==> src/rtl/byte_sram_ctrl.sv <==
// byte_sram_ctrl: single-outstanding initiator for a 128x8 byte SRAM.
// Requests arrive on a valid/ready port and are sequenced onto the SRAM
// enable/index/data pins one access at a time. Read data returns on a
// valid/ready response port. Completed writes and reads are counted.
module byte_sram_ctrl #(
    parameter int ADDR_W = 7,
    parameter int DATA_W = 8,
    parameter int CNT_W  = 16
) (
    input  logic              sram_clk,
    input  logic              sram_ares,
    input  logic              req_valid,
    output logic              req_ready,
    input  logic              req_write,
    input  logic [ADDR_W-1:0] req_addr,
    input  logic [DATA_W-1:0] req_wdata,
    output logic              rsp_valid,
    input  logic              rsp_ready,
    output logic [DATA_W-1:0] rsp_rdata,
    output logic              wr_enable,
    output logic              rd_enable,
    output logic [ADDR_W-1:0] ram_index,
    output logic [DATA_W-1:0] sram_data_in,
    input  logic [DATA_W-1:0] sram_data_out,
    output logic [CNT_W-1:0]  wr_count,
    output logic [CNT_W-1:0]  rd_count
);

    typedef enum logic [2:0] {
        IDLE    = 3'd0,
        WRITE   = 3'd1,
        RD_ADDR = 3'd2,
        RD_DATA = 3'd3,
        RSP     = 3'd4
    } state_t;

    state_t state, state_nxt;

    // req_ready is a registered copy of (state == IDLE), so this is the
    // true acceptance condition at the coming edge.
    logic accept;
    assign accept = req_valid && req_ready;

    // State register.
    always_ff @(posedge sram_clk or posedge sram_ares) begin
        if (sram_ares) state <= IDLE;
        else           state <= state_nxt;
    end

    // Next-state logic: one access in flight, reads wait in RSP for the client.
    always_comb begin
        state_nxt = state;
        case (state)
            IDLE:    if (accept) state_nxt = req_write ? WRITE : RD_ADDR;
            WRITE:   state_nxt = IDLE;
            RD_ADDR: state_nxt = RD_DATA;
            RD_DATA: state_nxt = RSP;
            RSP:     if (rsp_ready) state_nxt = IDLE;
            default: state_nxt = IDLE;
        endcase
    end

    // Registered outputs, decoded from the next state so they line up with
    // the state they belong to. Only one enable can be set per state, so
    // wr_enable and rd_enable are never high together.
    always_ff @(posedge sram_clk or posedge sram_ares) begin
        if (sram_ares) begin
            req_ready <= 1'b1;
            wr_enable <= 1'b0;
            rd_enable <= 1'b0;
            rsp_valid <= 1'b0;
        end else begin
            req_ready <= (state_nxt == IDLE);
            wr_enable <= (state_nxt == WRITE);
            rd_enable <= (state_nxt == RD_ADDR) || (state_nxt == RD_DATA);
            rsp_valid <= (state_nxt == RSP);
        end
    end

    // Latch the request at acceptance; index/data hold afterwards.
    always_ff @(posedge sram_clk or posedge sram_ares) begin
        if (sram_ares) begin
            ram_index    <= '0;
            sram_data_in <= '0;
        end else if (state == IDLE && accept) begin
            ram_index <= req_addr;
            if (req_write) sram_data_in <= req_wdata;
        end
    end

    // Capture SRAM read data at the end of RD_DATA; held through RSP.
    always_ff @(posedge sram_clk or posedge sram_ares) begin
        if (sram_ares)              rsp_rdata <= '0;
        else if (state == RD_DATA)  rsp_rdata <= sram_data_out;
    end

    // Access counters, free-running with natural wrap.
    always_ff @(posedge sram_clk or posedge sram_ares) begin
        if (sram_ares) begin
            wr_count <= '0;
            rd_count <= '0;
        end else begin
            if (state == WRITE)             wr_count <= wr_count + 1'b1;
            if (state == RSP && rsp_ready)  rd_count <= rd_count + 1'b1;
        end
    end

endmodule
==> config.mk <==
export PLATFORM = asap7
export DESIGN_NAME = byte_sram_ctrl
export DESIGN_NICKNAME = d
export VERILOG_FILES = /design/src/rtl/byte_sram_ctrl.sv
export SDC_FILE = /design/constraint.sdc
export NUM_CORES = 1
export LEC_CHECK = 0
export BUFFER_PORTS_ARGS = -buffer_cell BUFx2_ASAP7_75t_R
export CAP_MARGIN = 40
export CORE_ASPECT_RATIO = 1.2
export CORE_MARGIN = 1
export CORE_UTILIZATION = 40
export CORNER = BC
export CTS_CLUSTER_SIZE = 40
export DETAILED_ROUTE_END_ITERATION = 10
export GPL_TIMING_DRIVEN = 0
export PLACE_DENSITY = 0.72
export SLEW_MARGIN = 20
export SYNTH_ARGS = -nofsm -noshare
export SYNTH_HDL_FRONTEND = slang
export SYNTH_SLANG_ARGS = --single-unit
==> constraint.sdc <==
# times in ps, capacitances in fF
create_clock -name sram_clk -period 321 [get_ports sram_clk]
set_input_delay 64.2 -clock sram_clk [delete_from_list [all_inputs] [get_ports sram_clk]]
set_output_delay 64.2 -clock sram_clk [all_outputs]
set_load 5 [all_outputs]
* Word level (Yosys, flattened, before mapping)
Cells that the tools add are included.
** Cells by class
- Reduce and logical (&&, ||, !) cells :: 7
- Equality and inequality tests :: 8
- Muxes and demuxes :: 4
- Add/sub/neg operators :: 2
** Operator list (number)
- $add A16 B1 Y16 const B :: 2
- $eq A3 B2 Y1 const B :: 4
- $pmux W3 S4 :: 1
- $eq A3 B1 Y1 const B :: 2
- $eq A3 B3 Y1 const B :: 2
- $logic_not A3 Y1 :: 2
- $mux W3 :: 2
- $logic_and A1 B1 Y1 :: 3
- $mux W2 :: 1
- $reduce_and A2 Y1 :: 1
- $logic_or A1 B1 Y1 :: 1
** Word-level totals
- Output and inout bits :: 59
- Word-level logic and storage cells :: 31
- Flip-flop bits (word level) :: 62
- Input bits :: 28

* Logic depth before layout (Yosys ltp)
Gate-level depths: netlist (run 1).
- Word-level depth :: 5
- Gate-level depth with buffers :: 7
- Depth with buffers taken out :: 4

* Worst setup path after synthesis (run 1)
No wires, ideal clock.
- Path type :: input-to-reg
- Start :: in rsp_ready
- End :: reg rd_count[9]
- Stages on the path :: 5
- Required time :: 306.3 ps
- Arrival :: 174.2 ps
- Path buffers :: 1
- Library setup time :: 14.7 ps
- Path slack :: 132.1 ps
- Cell sequence :: NAND2x1 > OR5x1 > BUFx3 > OR3x1 > XNOR2x2
** On the way
- Cells in the longest elaborated chain, start to end :: 1
** Ends and longest elaborated chain
- start, declared :: line 18 : input logic rsp_ready,
- $logic_and A1 B1 Y1 :: line 104 : if (state == RSP && rsp_ready) rd_count <= rd_count + 1'b1;
- end signal, assigned :: line 104
- end, declared :: line 26 : output logic [CNT_W-1:0] rd_count
Every way passes these cells.
A chain may end at the register's enable or synchronous reset.

* Worst setup path in the final report (run 1)
- Start :: reg rd_count[3]
- End :: out rd_count[3]
No word-level cell between the ends.

==> summary.md, run 1 <==
| Metric | Value |
|---|---|
| Status | complete, no violations |
| Largest net degree at the start of global routing | 33 |
| Final hold viol count | 0 |
| Synth area leader | DFFASRHQNx1 |
| Synthesized flop and latch total | 60 |
| Grt ovf | 0 |
| Power per standard cell area | 21100 mW/mm^2 |
| Final Max Tran Viols | 0 |
| Part of the power in registers | 35.1% |
| Inserted Clock Buffers | 9 |
| Per-cell routed wire length | 1.50 microns |
| XOR/XNOR Fraction of Synth Area | 11.6% |
| Beginning of the critical path | rd_count[3] |
| Max Fclk | 4490 MHz |
| Clk slew on worst S/H paths | 15 ps |
| Post-synthesis sequential area ratio | 55.0% |
| N_diodes | 0 |
| Initial drt markers | 50 |
| CP required | 257 ps |
| Final setup TNS | 0 ps |
| Ys flop type | DFFASRHQNx1 |
| Post-CTS Repair Setup Buffers | 0 |
| Initial Util | 41.4% |
| Fin crit share | 69.4% |
| CTS root buffer | BUFx4 |
| Total of max-cap violations | 0 |
| Post-synthesis cell area | 41.3 sq um |
| Die area | 148 sq um |
| Worst IR drop on VDD | 7.94 mV |
| Width of the chip | 11.3 microns |
| # DRC | 0 |
| Final Core Density | 54.9% |
| Hold wc startpoint | sram_data_out[1] |
| Top cells by area, synth | DFFASRHQNx1 55%, XNOR2x2 7.8%, INVx1 6.3%, OA21x2 5.7%, OR2x2 4.4% |
| Crit Path Class | flip-flop to output port |
| Vias in the first global route | 2821 |
| Worst Skew | 2.81 ps |
| Post-DRT Antenna Nets | 0 |
| Via count | 2769 |
| Avg Vias per Cell | 5.44 |
| Fin crit period | 223 ps |
| Core area | 99.7 sq um |
| Compound-gate portion of the synthesized area | 7.37% |
| I/O pin total | 87 |
| Critical path fanouts, max | 10 |
| Clock power frac | 21.0% |
| Least-Margin Pin Slew | 101 ps |
| Gpl congestion | 0.511 |
| GR Util All Layers | 6.75% |
| Share of cells above drive strength 1 | 42.7% |
| DP HPWL | 592 microns |
| Crit path launch type | flip-flop |
| Worst EP arrival | 158 ps |
| Syn_area_per_cell | 0.154 sq um |
| Synth cell types | 20 |
| Worst slew margin | 68.3% |
| Worst-Skew Late Latency | 45 ps |
| H-tree depth | 3 |
| Yosys top cell area share | 55.0% |
| Worst Hold Class | input pin to flip-flop |
| CTS sink cnt | 60 |
| Setup violators final | 0 |
| Mapped Cells | 268 |
| Die Ht | 13.1 microns |
| Int Pwr | 720 uW |
| First-pass GRT wire length | 1280 microns |
| Site Rows | 40 |
| RSZ-0062 raised after global routing | false |
| Combinational cell fraction of total power | 44.0% |
| Post-CTS resize count | 0 |
| Final nets | 453 |
| Reg2Reg Launch Point | state[1] |
| Post-cts hold buffer count | 0 |
| Clock Path Buffers | 2 |
| Crit. End Element | output port |
| Top post-synthesis cells by count | 60 x DFFASRHQNx1, 60 x INVx1, 23 x OA21x2 |
| Adder-cell share of the synthesized area | 0% |
| Fraction of registers with async set/reset | 100% |
| Switching Power | 435 uW |
| PortBufs | 86 |
| Leakage | 0.0271 uW |
| Largest family of logic cells by synthesized area | simple AND/OR/NAND/NOR gates |
| Layout Area Growth over Synthesis | 32.5% |
| TritonCTS clock tree | built |
| DRT Wirelength | 766 microns |
| Initial DRT Pass Iterations | 2 |
| Yosys warns | 1 |
| Sw frac | 37.7% |
| Simple-gate share of the synthesized area | 17.4% |
==> power groups by stage <==
stage | sequential (uW) | combinational [uW] | clock, uW
3_5_place_dp | 412 | 510 | 0
3_3_place_gp | 411 | 504 | 0
4_1_cts | 406 | 512 | 246
2_1_floorplan | 406 | 387 | 0
5_1_grt | 410 | 530 | 255
6_report | 405 | 508 | 242
==> state kept, by name (all words and copies together) (netlist names) <==
signal	flops
wr_count	16
rd_count	16
rsp_rdata	8
state	2
ram_index	7
sram_data_in	8
rsp_valid	1
wr_enable	1
req_ready	1
==> final cells by class <==
type,instances,area (sq um)
fillers,550,45.0
inverters,64,2.87
plain buffers,8,0.685
clock buffers,15,1.92
flip-flops and latches,60,22.7
well taps,80,2.33
repair buffers,87,6.59
multi-input cells,135,15.0
tie cells,60,2.62
==> per-layer routing <==
layer | up-vias | track usage (%) | wire [microns]
M5 | 0 | 3.61 | 49
M4 | 55 | 3.35 | 84
M3 | 155 | 12.8 | 368
M1 | 1071 | - | -
M6 | 0 | 0 | 0
M7 | - | 0 | 0
M2 | 1488 | 13.7 | 264
==> stage by stage <==
stage | hold slack [ps] | cell area [sq um] | power (uW) | worst slack [ps] | cells
6_report | 31.4 | 54.8 | 1150 | 98.4 | 509
5_1_grt | 28.6 | 54.8 | 1190 | 90.1 | 509
3_3_place_gp | 42.1 | 52.5 | 915 | 45.6 | 493
2_1_floorplan | 46.9 | 43.9 | 793 | 98.0 | 327
4_1_cts | 29.9 | 54.8 | 1160 | 96.8 | 509
3_5_place_dp | 42.5 | 52.9 | 922 | 109 | 494
==> worst paths after layout <==
check | to | slack [ps] | cells past startpoint
worst min register to register | rd_count[15] | 43 | 2
min in group asynchronous | rd_count[7] | 38 | 2
worst max register to register | rd_count[9] | 124 | 5
worst min-delay path | rsp_rdata[1] | 31 | 2
max in group asynchronous | req_ready | 210 | 3
worst max-delay path | rd_count[3] | 98 | 3
==> critical path: stages, from the launching register on <==
cell	delay, ps
DFFASRHQNx1	49
BUFx2	29
INVx1	14
BUFx2	22
==> placed cells by master, fill, tap and decap left out, drive strengths merged <==
master / instances
DFFASRHQN: 60
NAND2: 12
TIEHI: 60
XNOR2: 29
BUF: 110
INV: 64
OA211: 1
OAI21: 3
AO32: 2
OR5: 7
OR3: 14
OR2: 21
OR4: 16
AND2: 3
NOR2: 4
OA21: 23
==> cells by family after synthesis <==
logic type	Yosys count
AO/OA/AOI/OAI	29
XOR/XNOR	29
other	1
flip-flops	60
AND/OR/NAND/NOR	77
buffers and inverters	72
(Power assumes the default switching activity.)
==> run 2, diff against run 1 <==
--- a/config.mk
+++ b/config.mk
@@ -14,7 +14,7 @@
 export CTS_CLUSTER_SIZE = 40
 export DETAILED_ROUTE_END_ITERATION = 10
 export GPL_TIMING_DRIVEN = 0
-export PLACE_DENSITY = 0.72
+export PLACE_DENSITY = 0.75
 export SLEW_MARGIN = 20
 export SYNTH_ARGS = -nofsm -noshare
 export SYNTH_HDL_FRONTEND = slang
==> constraint.sdc (replaced) <==
# times in ps, capacitances in fF
create_clock -name sram_clk -period 200 [get_ports sram_clk]
set_input_delay 40 -clock sram_clk [delete_from_list [all_inputs] [get_ports sram_clk]]
set_output_delay 40 -clock sram_clk [all_outputs]
set_load 5 [all_outputs]
==> run 2 against run 1 <==
Count of clock-buffer cells in the layout unchanged. Sequential share of layout area fell by 0.088 points. Register-to-register slack got worse by 120 ps. Non-clock buffer count is 1 higher.
==> summary.md, run 2 (same netlist as run 1, synthesis figures left out) <==
| Metric | Value |
|---|---|
| Fin crit share | 97.7% |
| Vias in the first global route | 2782 (was 2821) |
| CTS sink cnt | 60 (unchanged) |
| Via count | 2790 (was 2769) |
| Width of the chip | 11.3 microns (unchanged) |
| PortBufs | 86 (unchanged) |
| First-pass GRT wire length | 1280 microns (about the same) |
| Part of the power in registers | 35.0% (was 35.1%) |
| Post-cts hold buffer count | 0 (unchanged) |
| Fin crit period | 195 ps |
| Die area | 148 sq um (unchanged) |
| Setup violators final | 0 (unchanged) |
| Initial DRT Pass Iterations | 2 (unchanged) |
| Worst slew margin | 67.8% (was 68.3%) |
| Reg2Reg Launch Point | wr_count[1] (was state[1]) |
| Largest regs | rd_count (16), wr_count (16) (unchanged) |
| H-tree depth | 3 (unchanged) |
| Crit Path Class | flip-flop to flip-flop (was flip-flop to output port) |
| CP peak stage delay | 54 ps (was 49 ps) |
| Gpl congestion | 0.510 (was 0.511) |
| CTS root buffer | BUFx4 (unchanged) |
| Post-route cell area | 54.9 sq um (was 54.8 sq um) |
| Inserted Clock Buffers | 9 (unchanged) |
| Combinational cell fraction of total power | 44.3% (was 44.0%) |
| CP required | 231 ps (was 257 ps) |
| TritonCTS clock tree | built (unchanged) |
| Post-DRT Antenna Nets | 0 (unchanged) |
| Final nets | 454 (was 453) |
| Final Max Tran Viols | 0 (unchanged) |
| Worst path most repeated cell | OR4x1 (was BUFx2) |
| RSZ-0062 raised after global routing | false (unchanged) |
| Max Fclk | 5120 MHz |
| Hold wc startpoint | req_write (was sram_data_out[1]) |
| Critical path fanouts, max | 6 (was 10) |
| Final hold viol count | 0 (unchanged) |
| I/O pin total | 87 (unchanged) |
| Least-Margin Pin Slew | 103 ps (was 101 ps) |
| CP max-delay cell | DFFASRHQNx1 (unchanged) |
| Worst-Skew Late Latency | 45 ps (about the same) |
| Worst Skew | 2.69 ps (was 2.81 ps) |
| Core area | 99.7 sq um (unchanged) |
| Beginning of the critical path | wr_count[1] (was rd_count[3]) |
| Initial drt markers | 59 (was 50) |
| FF-to-FF setup slack | 5 ps (was 124 ps) |
| Largest net degree at the start of global routing | 32 (was 33) |
| Worst Hold Class | input pin to flip-flop (unchanged) |
| Placed cell area | 52.9 sq um (unchanged) |
| Crit. End Element | flip-flop (was output port) |
| Crit path launch type | flip-flop (unchanged) |
| Total of max-cap violations | 0 (unchanged) |
| Filler cells | 529 (was 550) |
| Power per standard cell area | 33800 mW/mm^2 (was 21100 mW/mm^2) |
| Final worst slack | 4.54 ps (was 98.4 ps) |
| Clock Path Buffers | 2 (unchanged) |
| DRT Wirelength | 780 microns (was 766 microns) |
| Grt ovf | 0 (unchanged) |
| # DRC | 0 (unchanged) |
| Status | complete, no violations (unchanged) |
| Sw frac | 37.8% (was 37.7%) |
| Die Ht | 13.1 microns (unchanged) |
| Total power | 1860 uW (was 1150 uW) |
| Worst EP arrival | 226 ps (was 158 ps) |
| Pre-CTS setup slack | 6.13 ps (was 109 ps) |
| Int Pwr | 1160 uW (was 720 uW) |
| DP HPWL | 606 microns (was 592 microns) |
| Initial Util | 41.4% (unchanged) |
| Per-cell routed wire length | 1.53 microns (was 1.50 microns) |
| GR Util All Layers | 6.77% (was 6.75%) |
| Switching Power | 702 uW (was 435 uW) |
| Final setup TNS | 0 ps (unchanged) |
| Most frequent cells in the layout | 90 x BUFx2, 60 x DFFASRHQNx1, 60 x TIEHIx1, 59 x INVx1, 23 x OA21x2 (unchanged) |
| Avg Vias per Cell | 5.47 (was 5.44) |
| Site Rows | 40 (unchanged) |
| Commonest non-fill, non-tap cell in the layout | BUFx2 (unchanged) |
| N_diodes | 0 (unchanged) |
| Layout Area Growth over Synthesis | 32.8% (was 32.5%) |
| Cells along the critical path | OR4x1 > OR5x1 > BUFx3 > OR4x1 > XNOR2x1 (was BUFx2 > INVx1 > BUFx2) |
| Clk slew on worst S/H paths | 15 ps (about the same) |
| Clock power frac | 20.7% (was 21.0%) |
| Leakage | 0.0274 uW (was 0.0271 uW) |
| Share of cells above drive strength 1 | 42.8% (was 42.7%) |
| Worst IR drop on VDD | 12.7 mV (was 7.94 mV) |
==> run 2: area by class of cell <==
class | instances | area, sq um | area share [%]
Clock buffer | 15 | 1.88 | 3.43
Tap cell | 80 | 2.33 | 4.25
Tie cell | 60 | 2.62 | 4.78
Timing Repair Buffer | 88 | 6.68 | 12.2
Multi-Input combinational cell | 135 | 15.0 | 27.3
Inverter | 64 | 2.87 | 5.23
Buffer | 8 | 0.758 | 1.38
Sequential cell | 60 | 22.7 | 41.4
==> run 2: routing by layer <==
metal / GRT usage (%) / routed length, microns / vias up
M7: 0 / 0 / -
M6: 0 / 0 / 0
M5: 3.86 / 49 / 0
M4: 2.91 / 75 / 57
M3: 13.2 / 386 / 154
M2: 13.5 / 268 / 1502
M1: - / - / 1077
==> run 2: power groups by stage <==
stage	Sequential [uW]	Clock, uW	Combinational, uW
after CTS	652	391	822
after floorplan	651	0	622
final	651	385	822
after global routing	658	405	859
after detailed placement	661	0	819
after global placement	660	0	808
==> run 2: final timing paths <==
| path | cells after the start | end |
|---|---|---|
| max reg2reg | 5 | wr_count[9] |
| max | 5 | wr_count[9] |
| min in group asynchronous | 2 | rd_count[6] |
| min reg2reg | 2 | rd_count[15] |
| max in group asynchronous | 3 | req_ready |
| min | 2 | state[0] |
==> run 2: critical path, delay by kind of cell, from the launching register on <==
family        cells  cell delay (ps)
xor+xnor          1               10
buf+inv           1               19
flops             1               54
simple gates      3               97
==> run 2: through the flow <==
step,cells,utilization (%),hold slack (ps)
4_1_cts,509,54.9,5.32
5_1_grt,510,55.0,4.32
3_5_place_dp,494,53.0,42.9
6_report,510,55.0,7.33
3_3_place_gp,493,52.7,42.0
2_1_floorplan,327,-,41.6
==> run 2: timing repair <==
| action | in CTS | in global routing |
|---|---|---|
| setup buffers | 0 | 1 |
| pin swaps | 0 | 1 |
| resized for setup | 1 | 1 |
| endpoints found under the hold margin | 0 | 0 |
| setup endpoints to repair | 1 | 5 |
